## src/rtl/cp0_pkg.sv

```systemverilog
// Shared CP0 definitions: CP0 op encodings, register numbers, ExcCodes,
// Status/Cause bit positions and the exception-control FSM state type.
package cp0_pkg;

  // CP0 operation encodings carried down the pipeline
  localparam logic [2:0] OP_NOP  = 3'b000;
  localparam logic [2:0] OP_MFC0 = 3'b001;
  localparam logic [2:0] OP_MTC0 = 3'b010;
  localparam logic [2:0] OP_ERET = 3'b100;

  // CP0 register numbers (all at sel 0)
  localparam logic [4:0] REG_COUNT   = 5'd9;
  localparam logic [4:0] REG_COMPARE = 5'd11;
  localparam logic [4:0] REG_STATUS  = 5'd12;
  localparam logic [4:0] REG_CAUSE   = 5'd13;
  localparam logic [4:0] REG_EPC     = 5'd14;

  // ExcCode values
  localparam logic [4:0] EXC_INT = 5'd0;
  localparam logic [4:0] EXC_SYS = 5'd8;
  localparam logic [4:0] EXC_BP  = 5'd9;
  localparam logic [4:0] EXC_RI  = 5'd10;
  localparam logic [4:0] EXC_OV  = 5'd12;

  // Status / Cause field positions
  localparam int unsigned ST_IE     = 0;
  localparam int unsigned ST_EXL    = 1;
  localparam int unsigned ST_IM_LO  = 8;
  localparam int unsigned CA_EXC_LO = 2;
  localparam int unsigned CA_IP_LO  = 8;

  typedef enum logic [1:0] {
    S_RUN      = 2'd0,
    S_REDIRECT = 2'd1,
    S_DRAIN    = 2'd2
  } fsm_t;

endpackage

```

## src/rtl/cp0_timer.sv

```systemverilog
// CP0 Count/Compare timer with sticky match flag.
// Ports: clk, rst (async, active-high); wr_count / wr_compare qualified MTC0
// strobes with wr_data; count, compare register values; timer_flag sticky
// match indication (cleared by an MTC0 to Compare).
module cp0_timer (
  input  logic        clk,
  input  logic        rst,
  input  logic        wr_count,
  input  logic        wr_compare,
  input  logic [31:0] wr_data,
  output logic [31:0] count,
  output logic [31:0] compare,
  output logic        timer_flag
);

  logic toggle;

  // Count advances on every second clock; software writes win over the increment
  always_ff @(posedge clk or posedge rst) begin
    if (rst) begin
      toggle     <= 1'b0;
      count      <= '0;
      compare    <= '0;
      timer_flag <= 1'b0;
    end else begin
      toggle <= ~toggle;
      if (wr_count)
        count <= wr_data;
      else if (toggle)
        count <= count + 32'd1;
      if (wr_compare)
        compare <= wr_data;
      // Clearing via Compare write takes precedence over a same-edge match
      if (wr_compare)
        timer_flag <= 1'b0;
      else if (count == compare)
        timer_flag <= 1'b1;
    end
  end

endmodule

```

## src/rtl/cp0_exc_ctrl.sv

```systemverilog
// CP0 register file and exception/interrupt/ERET sequencer.
// Owns Count, Compare, Status, Cause and EPC; samples MEM-stage events,
// commits WB-stage MTC0 writes, serves the ID-stage MFC0 read (rd_data,
// combinational, no internal bypass) and emits a one-cycle registered
// redirect_valid/flush pulse followed by a DRAIN window (busy high).
// Ports: clk, rst (async active-high); mem_* MEM-stage event inputs;
// wr_* WB-stage MTC0; rd_cs/rd_sel/rd_data MFC0 read; hw_int level
// interrupts; redirect_valid/redirect_pc/flush redirect; epc_o; busy.
// Optional feature macro: CP0_TIMER_EN enables the Count/Compare timer.
module cp0_exc_ctrl
  import cp0_pkg::*;
#(
  parameter logic [31:0] EXC_VECTOR   = 32'hBFC0_0380,
  parameter int unsigned DRAIN_CYCLES = 2
) (
  input  logic        clk,
  input  logic        rst,
  input  logic        mem_valid,
  input  logic [31:0] mem_pc,
  input  logic        mem_exc_valid,
  input  logic [4:0]  mem_exc_code,
  input  logic [2:0]  mem_cp0op,
  input  logic [2:0]  wr_cp0op,
  input  logic [4:0]  wr_cs,
  input  logic [2:0]  wr_sel,
  input  logic [31:0] wr_data,
  input  logic [4:0]  rd_cs,
  input  logic [2:0]  rd_sel,
  output logic [31:0] rd_data,
  input  logic [5:0]  hw_int,
  output logic        redirect_valid,
  output logic [31:0] redirect_pc,
  output logic        flush,
  output logic [31:0] epc_o,
  output logic        busy
);

  localparam int unsigned CNT_W = 4;

  fsm_t             state, state_nxt;
  logic [CNT_W-1:0] drain_cnt, drain_cnt_nxt;
  logic             status_ie, status_ie_nxt;
  logic             status_exl, status_exl_nxt;
  logic [7:0]       status_im, status_im_nxt;
  logic [4:0]       cause_exc, cause_exc_nxt;
  logic [1:0]       cause_ip_sw, cause_ip_sw_nxt;
  logic [31:0]      epc_q, epc_nxt;
  logic [31:0]      redirect_pc_nxt;
  logic             redirect_valid_nxt, flush_nxt, busy_nxt;

  logic        wr_en;
  logic        timer_flag;
  logic [31:0] count_val, compare_val;
  logic [7:0]  ip;
  logic        int_pend;
  logic [31:0] status_word, cause_word;

  assign wr_en = (wr_cp0op == OP_MTC0) && (wr_sel == 3'd0);

`ifdef CP0_TIMER_EN
  logic wr_count, wr_compare;
  assign wr_count   = wr_en && (wr_cs == REG_COUNT);
  assign wr_compare = wr_en && (wr_cs == REG_COMPARE);

  cp0_timer u_timer (
    .clk        (clk),
    .rst        (rst),
    .wr_count   (wr_count),
    .wr_compare (wr_compare),
    .wr_data    (wr_data),
    .count      (count_val),
    .compare    (compare_val),
    .timer_flag (timer_flag)
  );
`else
  assign count_val   = '0;
  assign compare_val = '0;
  assign timer_flag  = 1'b0;
`endif

  // IP[7:2] follow the hardware lines live; IP[7] also carries the timer
  assign ip       = {hw_int[5] | timer_flag, hw_int[4:0], cause_ip_sw};
  assign int_pend = status_ie & ~status_exl & (|(ip & status_im)) & mem_valid;

  assign status_word = {16'h0, status_im, 6'h0, status_exl, status_ie};
  assign cause_word  = {16'h0, ip, 1'b0, cause_exc, 2'b00};
  assign epc_o       = epc_q;

  // MFC0 read port: pre-edge register values, undefined cs/sel read zero
  always_comb begin
    rd_data = '0;
    if (rd_sel == 3'd0) begin
      case (rd_cs)
        REG_COUNT:   rd_data = count_val;
        REG_COMPARE: rd_data = compare_val;
        REG_STATUS:  rd_data = status_word;
        REG_CAUSE:   rd_data = cause_word;
        REG_EPC:     rd_data = epc_q;
        default:     rd_data = '0;
      endcase
    end
  end

  // Next-state: MTC0 applied first, then a taken event overwrites its own fields
  always_comb begin
    state_nxt          = state;
    drain_cnt_nxt      = drain_cnt;
    status_ie_nxt      = status_ie;
    status_exl_nxt     = status_exl;
    status_im_nxt      = status_im;
    cause_exc_nxt      = cause_exc;
    cause_ip_sw_nxt    = cause_ip_sw;
    epc_nxt            = epc_q;
    redirect_pc_nxt    = redirect_pc;
    redirect_valid_nxt = 1'b0;
    flush_nxt          = 1'b0;
    busy_nxt           = 1'b0;

    if (wr_en) begin
      case (wr_cs)
        REG_STATUS: begin
          status_ie_nxt  = wr_data[ST_IE];
          status_exl_nxt = wr_data[ST_EXL];
          status_im_nxt  = wr_data[ST_IM_LO +: 8];
        end
        REG_CAUSE: cause_ip_sw_nxt = wr_data[CA_IP_LO +: 2];
        REG_EPC:   epc_nxt         = wr_data;
        default:   ;
      endcase
    end

    case (state)
      S_RUN: begin
        if (int_pend) begin
          epc_nxt         = mem_pc;
          cause_exc_nxt   = EXC_INT;
          status_exl_nxt  = 1'b1;
          redirect_pc_nxt = EXC_VECTOR;
          state_nxt       = S_REDIRECT;
        end else if (mem_exc_valid && mem_valid) begin
          epc_nxt         = mem_pc;
          cause_exc_nxt   = mem_exc_code;
          status_exl_nxt  = 1'b1;
          redirect_pc_nxt = EXC_VECTOR;
          state_nxt       = S_REDIRECT;
        end else if ((mem_cp0op == OP_ERET) && mem_valid) begin
          status_exl_nxt  = 1'b0;
          redirect_pc_nxt = epc_q;
          state_nxt       = S_REDIRECT;
        end
        if (state_nxt == S_REDIRECT) begin
          redirect_valid_nxt = 1'b1;
          flush_nxt          = 1'b1;
          busy_nxt           = 1'b1;
        end
      end
      S_REDIRECT: begin
        state_nxt     = S_DRAIN;
        drain_cnt_nxt = CNT_W'(DRAIN_CYCLES - 1);
        busy_nxt      = 1'b1;
      end
      S_DRAIN: begin
        if (drain_cnt == '0) begin
          state_nxt = S_RUN;
        end else begin
          drain_cnt_nxt = drain_cnt - CNT_W'(1);
          busy_nxt      = 1'b1;
        end
      end
      default: state_nxt = S_RUN;
    endcase
  end

  // State, architectural registers and registered outputs
  always_ff @(posedge clk or posedge rst) begin
    if (rst) begin
      state          <= S_RUN;
      drain_cnt      <= '0;
      status_ie      <= 1'b0;
      status_exl     <= 1'b0;
      status_im      <= '0;
      cause_exc      <= '0;
      cause_ip_sw    <= '0;
      epc_q          <= '0;
      redirect_pc    <= '0;
      redirect_valid <= 1'b0;
      flush          <= 1'b0;
      busy           <= 1'b0;
    end else begin
      state          <= state_nxt;
      drain_cnt      <= drain_cnt_nxt;
      status_ie      <= status_ie_nxt;
      status_exl     <= status_exl_nxt;
      status_im      <= status_im_nxt;
      cause_exc      <= cause_exc_nxt;
      cause_ip_sw    <= cause_ip_sw_nxt;
      epc_q          <= epc_nxt;
      redirect_pc    <= redirect_pc_nxt;
      redirect_valid <= redirect_valid_nxt;
      flush          <= flush_nxt;
      busy           <= busy_nxt;
    end
  end

endmodule

```

## config.mk

```make
export PLATFORM = asap7
export DESIGN_NAME = cp0_exc_ctrl
export DESIGN_NICKNAME = d
export VERILOG_FILES = /design/src/rtl/cp0_pkg.sv /design/src/rtl/cp0_timer.sv /design/src/rtl/cp0_exc_ctrl.sv
export SDC_FILE = /design/constraint.sdc
export NUM_CORES = 1
export LEC_CHECK = 0
export ABC_AREA = 1
export CORE_ASPECT_RATIO = 0.8
export CORE_MARGIN = 1.5
export CORE_UTILIZATION = 50
export CORNER = TC
export DETAILED_ROUTE_END_ITERATION = 7
export DONT_BUFFER_PORTS = 1
export PLACE_DENSITY = 0.68
export RECOVER_POWER = 100
export SLEW_MARGIN = 30
export SYNTH_ARGS = -nofsm -noshare
export SYNTH_HDL_FRONTEND = slang
export SYNTH_SLANG_ARGS = --single-unit
export TNS_END_PERCENT = 30
```

## constraint.sdc

```tcl
# times in ps, capacitances in fF
create_clock -name clk -period 420 [get_ports clk]
set_input_delay 105 -clock clk [delete_from_list [all_inputs] [get_ports clk]]
set_output_delay 105 -clock clk [all_outputs]
set_load 10 [all_outputs]
```

==> results_dict.tcl, run 1 <==
set metrics [dict create \
    critical-path-top-delay-family "simple AND/OR/NAND/NOR gates" \
    power.share.combinational_pct 62.8 \
    layout_min_cycle_time_ps 405 \
    fill_cells 1013 \
    place_congestion 0.586 \
    grt_pass1_vias 6017 \
    critPathBufInv 2 \
    p_seq_share_pct 27.9 \
    hp-class "in -> reg" \
    hold_buffers 0 \
    timing.final.crit_share_pct 96.5 \
    vias 6417 \
    p_sw_share_pct 56.5 \
    synthSimpleGateAreaFrac_pct 36.6 \
    worstSkewPairLatency_ps 66 \
    power_switching_uw 910 \
    drive_gt1_share_pct 16.2 \
    synthCells 714 \
    stdcell_count 934 \
    hold_viol 0 \
    die_y_um 15.0 \
    cp_slowest_cell "AND2x2" \
    arrival_ps 300 \
    initial_core_util_pct 50.8 \
    synth_area_sq_um 90.6 \
    power_density_mw_per_mm2 15900 \
    outcome "finished clean" \
    numCtsBuffers 9 \
    total_power_uw 1610 \
    yosysSeqAreaShare_pct 37.2 \
    cts_root_buf "BUFx4" \
    cp-end-kind "output port" \
    hpwl_mm 1.76 \
    synthAdderAreaFrac_pct 0 \
    clock_power_share_pct 9.3 \
    pin_count 200 \
    grt_pass1_wl_mm 3.36 \
    power.internal_uw 699 \
    area_growth_pct 11.9 \
    worst_slack_ps 14.8 \
    fmax_ghz 2.47 \
    synth_cell_types 27 \
    portBuffers 0 \
    synth_seq_cells 89 \
    cts_buffer_depth 2 \
    slowest_delay_ps 45 \
    totalWireLength_mm 2.22 \
    die_area_sq_um 272 \
    crit_type "in -> out" \
    wl_per_cell_um 2.38 \
    globalRouteOverflowTotal 0 \
    critPathLaunchType "input pin" \
    detail_route.iter0.violations 76 \
    most-common-layout-cells "INVx1, NAND2x1, DFFASRHQNx1, TIEHIx1, NOR2x1" \
    worstPathRequired_ps 315 \
    cts_resized 0 \
    max-slew-margin-rel_pct 1.98 \
    die_x_um 18.1 \
    dp_cells 918 \
    grt_max_degree 67 \
    yosys.area.top_type "DFFASRHQNx1" \
    dr_wl_m4_um 330 \
    route.m3.wl_um 963 \
    rsz0062_at_grt "no" \
    ant_nets 0 \
    synth-compound-area-share_pct 15.0 \
    worst_path_most_repeated_cell "AND3x1" \
    maxCapViolCount 0 \
    worst_clock_skew_ps 4.14 \
    post-cts-setup-buffers 0 \
    synth_comb_area_leader "simple AND/OR/NAND/NOR gates" \
    vias_per_cell 6.87 \
    dr.pass1.iters 4 \
    drc 0 \
    clk_pin_slew_ps 28 \
    floorplan.core_area_sq_um 178 \
    ys_warn_count 1 \
    synth_top_area_share_pct 37.2 \
    vdd_drop_max_mv 5.38 \
    path_cells "NOR2x1, AND3x1, AND2x2, BUFx6f, AND3x1, BUFx2" \
    cts.htree.levels 3 \
    syn_avg_cell_area_sq_um 0.127 \
    synth_xor_area_share_pct 0.177 \
    m2Wirelength_um 764 \
    post-place-ws_ps 28.6 \
    maxSlewViolCount 0 \
    grt_use_total_pct 9.88 \
    cellLeakagePower_uw 0.0668 \
    cts_tree "done" \
    worstMarginPinSlew_ps 314 \
    nNetsFinal 942 \
    diodes 0 \
    num_rows 44 \
    crit_fanout 17 \
    cts_sinks 89 \
    synth_area_leaders "DFFASRHQNx1, OAI21x1, NAND2x1" \
    utilization_pct 56.9 \
    setup_tns_ps 0 \
    setup_viol 0 \
    layout_commonest_cell "INVx1" \
]
-- final cells by class --
type | instances | area (sq um) | area share, %
Multi-Input combinational cell | 438 | 46.9 | 46.2
Sequential cell | 89 | 33.7 | 33.3
Clock inverter | 4 | 0.321 | 0.316
Tie cell | 89 | 3.89 | 3.84
Timing Repair Buffer | 70 | 6.37 | 6.28
Inverter | 144 | 6.33 | 6.24
Clock buffer | 12 | 1.34 | 1.32
Tap cell | 88 | 2.57 | 2.53
-- final timing paths --
check | from | endpoint | slack, ps | cells after the start
max | rd_cs[0] | rd_data[23] | 15 | 6
min | mem_pc[1] | epc_o[1]$_DFF_PP0_ | 38 | 2
max reg2reg | status_im[6]$_DFFE_PP0P_ | redirect_pc[9]$_DFFE_PP0P_ | 29 | 10
min reg2reg | drain_cnt[2]$_DFFE_PP0P_ | drain_cnt[2]$_DFFE_PP0P_ | 56 | 1
max in group asynchronous | rst | epc_o[23]$_DFF_PP0_ | 137 | 2
min in group asynchronous | rst | redirect_pc[12]$_DFFE_PP0P_ | 68 | 1
-- layer usage --
| metal | part of all wire, % | global-route usage [%] | up-vias |
|---|---|---|---|
| M3 | 43 | 18.2 | 516 |
| M2 | 34 | 21.3 | 3410 |
| M5 | 7.3 | 3.86 | 0 |
| M6 | 0 | 0 | 0 |
| M1 | - | - | 2367 |
| M4 | 15 | 5.42 | 124 |
| M7 | 0 | 0 | - |
-- flip-flops by register name (all words and copies together), names as in the netlist --
signal       flops
epc_o           32
drain_cnt        4
status_im        8
cause_ip_sw      2
cause_exc        5
state            2
busy             1
flush            1
redirect_pc     32
status_exl       1
status_ie        1
-- worst reg2reg max path, stage by stage (launching register included) --
cell and delay [ps]:
DFFASRHQNx1 68, INVx1 21, NAND2x1 13, NAND2x1 16, NOR2x1 17, AOI21x1 46
NOR2x1 50, BUFx2 67, NAND2x1 49, NAND2x1 16, NAND2x1 13
-- power by group through the flow --
stage,Sequential [uW],Combinational [uW],Clock [uW]
after global placement,455,1030,0
after CTS,449,1040,151
final,449,1010,150
after detailed placement,457,1040,0
after floorplan,450,900,0
after global routing,455,1050,159
-- stage by stage --
stage | cell area [sq um] | hold slack [ps]
floorplan | 94.5 | 53.9
global placement | 101 | 55.9
detailed placement | 101 | 56.5
CTS | 103 | 28.4
global route | 101 | 32.7
finish | 101 | 37.8
-- cells by family (layout without fill, tap and decap cells) --
kind of cell / count (synthesis) / after routing
other: 1 / 89
buffers and inverters: 186 / 230
AND/OR/NAND/NOR: 319 / 319
AO/OA/AOI/OAI: 118 / 118
XOR/XNOR: 1 / 1
flip-flops: 89 / 89
-- cells in the mapped netlist --
library cell and instances:
BUFx6f 4, OAI21x1 74, NOR3x1 35, AND3x1 19
OR3x1 5, TIEHIx1 1, NOR2x1 83, AND5x1 1
NAND2x2 1, AO21x1 13, AOI21x1 4, OR4x1 5
INVx1 143, BUFx2 30, INVx2 1, AOI22x1 2
BUFx4f 5, NAND2x1 96, BUFx3 3, DFFASRHQNx1 89
OAI22x1 3, XOR2x2 1, AO22x1 13, OA211x2 1
OA21x2 8, AND2x2 39, NAND3x1 35
Power figures use the tool's default switching activity.
==> run 2: changes to the inputs <==
==> constraint.sdc (replaced) <==
# times in ps, capacitances in fF
create_clock -name clk -period 420 [get_ports clk]
set_input_delay 84 -clock clk [delete_from_list [all_inputs] [get_ports clk]]
set_output_delay 84 -clock clk [all_outputs]
set_load 10 [all_outputs]
==> run 2 against run 1 <==
The run now ends with capacitance limit, slew limit unresolved. Via count is 2.9% lower. Clock-buffer cell count stayed put. Sequential share of layout area is 0.76 points higher. Power is 1.5% lower. Clock skew is 0.34 ps higher. Combinational power hardly changed. Critical endpoint is now redirect_pc[25]$_DFFE_PP0P_. Global-route usage is 0.15 points lower. Die area stayed put. Flip-flop and latch count stayed put. Setup slack better by 21 ps. Non-clock buffer count is 20 lower. First-iteration DRC count is 6.6% higher.
==> results_dict.tcl, run 2 (synthesized netlist as in run 1, its figures left out) <==
set metrics [dict create \
    maxCapViolCount 1 \
    die_x_um 18.1 \
    cts_resized 0 \
    path_cells "INVx1, NAND2x1, NAND2x1, NOR2x1, AOI21x1, OAI21x1, NAND2x1, BUFx6f, NAND2x1, NAND2x1" \
    hold_viol 0 \
    dr.pass1.iters 4 \
    num_rows 44 \
    startpoint "status_im[7]$_DFFE_PP0P_" \
    vias 6228 \
    drive_gt1_share_pct 13.9 \
    p_seq_share_pct 28.3 \
    portBuffers 0 \
    worstPathRequired_ps 467 \
    dp_cells 898 \
    worst_clock_skew_ps 4.48 \
    cts.htree.levels 3 \
    ant_nets 0 \
    reg2reg_from "status_im[7]$_DFFE_PP0P_" \
    setup_tns_ps 0 \
    grt_max_degree 67 \
    hold_buffers 0 \
    fmax_ghz 2.60 \
    floorplan.core_area_sq_um 178 \
    cts_buffer_depth 2 \
    cts_tree "done" \
    grt_use_total_pct 9.73 \
    rsz0062_at_grt "no" \
    pin_count 200 \
    power_switching_uw 899 \
    detail_route.iter0.violations 81 \
    die_area_sq_um 272 \
    clock_power_share_pct 9.7 \
    layout_commonest_cell "INVx1" \
    slowest_delay_ps 77 \
    max-slew-margin-rel_pct -46.2 \
    power_density_mw_per_mm2 16000 \
    utilization_pct 55.6 \
    cts_sinks 89 \
    layout_min_cycle_time_ps 385 \
    p_sw_share_pct 56.7 \
    clk_pin_slew_ps 28 \
    place_congestion 0.573 \
    hp-class "in -> reg" \
    vdd_drop_max_mv 5.29 \
    globalRouteOverflowTotal 0 \
    drc 0 \
    outcome "complete, but fails checks" \
    whs_ps 17.2 \
    area_growth_pct 9.41 \
    power.internal_uw 686 \
    most-common-layout-cells "INVx1, NAND2x1, DFFASRHQNx1, TIEHIx1, NOR2x1" \
    cp_slowest_cell "NAND2x1" \
    post-place-ws_ps 58.3 \
    maxSlewViolCount 54 \
    grt_pass1_vias 5952 \
    worstHoldStart "mem_pc[22]" \
    hold_depth 2 \
    grt_pass1_wl_mm 3.32 \
    die_y_um 15.0 \
    critPathLaunchType "flip-flop" \
    wl_per_cell_um 2.37 \
    setup_viol 0 \
    failed_checks "capacitance limit, slew limit" \
    worstMarginPinSlew_ps 468 \
    worst_slack_ps 35.4 \
    crit_fanout 14 \
    arrival_ps 432 \
    r2r_cells 10 \
    crit_type "reg -> reg" \
    post-cts-setup-buffers 0 \
    cts_root_buf "BUFx4" \
    diodes 0 \
    numCtsBuffers 9 \
    cellLeakagePower_uw 0.0623 \
    power.share.combinational_pct 62.0 \
    hpwl_mm 1.70 \
    worstSkewPairLatency_ps 66 \
    timing.final.crit_share_pct 91.6 \
    totalWireLength_mm 2.17 \
    cp-end-kind "flip-flop" \
    multi_input_area_sq_um 46.9 \
    fill_cells 1001 \
    nNetsFinal 922 \
    stdcell_count 913 \
    worst_path_most_repeated_cell "NAND2x1" \
    initial_core_util_pct 50.8 \
    vias_per_cell 6.82 \
    seqCellArea_sq_um 33.7 \
]
run 2: cell types whose count changed in the layout (fill, tap and decap cells not counted):
cell	change
INVx1	+1
INVx3	-2
BUFx8	+1
INVx6	+1
BUFx2	-10
INVx2	-1
BUFx10	-1
BUFx6f	-10
run 2: power groups by stage:
stage,Combinational (uW),Clock (uW),Sequential (uW)
after global routing,1020,162,454
after floorplan,900,0,450
after global placement,992,0,455
after detailed placement,999,0,457
final,983,153,449
after CTS,1000,156,449
run 2: area by class of cell:
type,instances,share of cell area (%)
Tie cell,89,3.93
Multi-Input combinational cell,438,47.3
Clock inverter,3,0.294
Clock buffer,12,1.46
Sequential cell,89,34.0
Tap cell,88,2.59
Inverter,144,6.37
Timing Repair Buffer,50,4.09
run 2: metrics by stage:
step	instance area [sq um]	total power (uW)
floorplan	94.5	1350
CTS	99.9	1610
global route	99.2	1640
global placement	98.2	1450
detailed placement	98.2	1460
finish	99.2	1590
run 2: path summary, 6_finish.rpt:
| path | slack [ps] | to |
|---|---|---|
| worst max-delay path | 35 | redirect_pc[25]$_DFFE_PP0P_ |
| worst min-delay path | 17 | epc_o[22]$_DFF_PP0_ |
| worst max register to register | 35 | redirect_pc[25]$_DFFE_PP0P_ |
| worst min register to register | 55 | cause_exc[1]$_DFFE_PP0P_ |
| max in group asynchronous | 73 | cause_exc[4]$_DFFE_PP0P_ |
| min in group asynchronous | 117 | redirect_pc[15]$_DFFE_PP0P_ |
run 2: worst max-delay path, delay by kind of cell (launching register included):
family	cells	cell delay (ps)
buf+inv	2	71
flops	1	67
simple gates	6	149
compound gates	2	70
run 2: layer usage:
metal	wire [um]	GRT usage [%]	vias to the layer above
M1	-	-	2326
M2	770	21.0	3328
M3	926	17.6	442
M4	327	6.11	130
M5	143	3.47	2
M6	0	0	0
M7	0	0	-
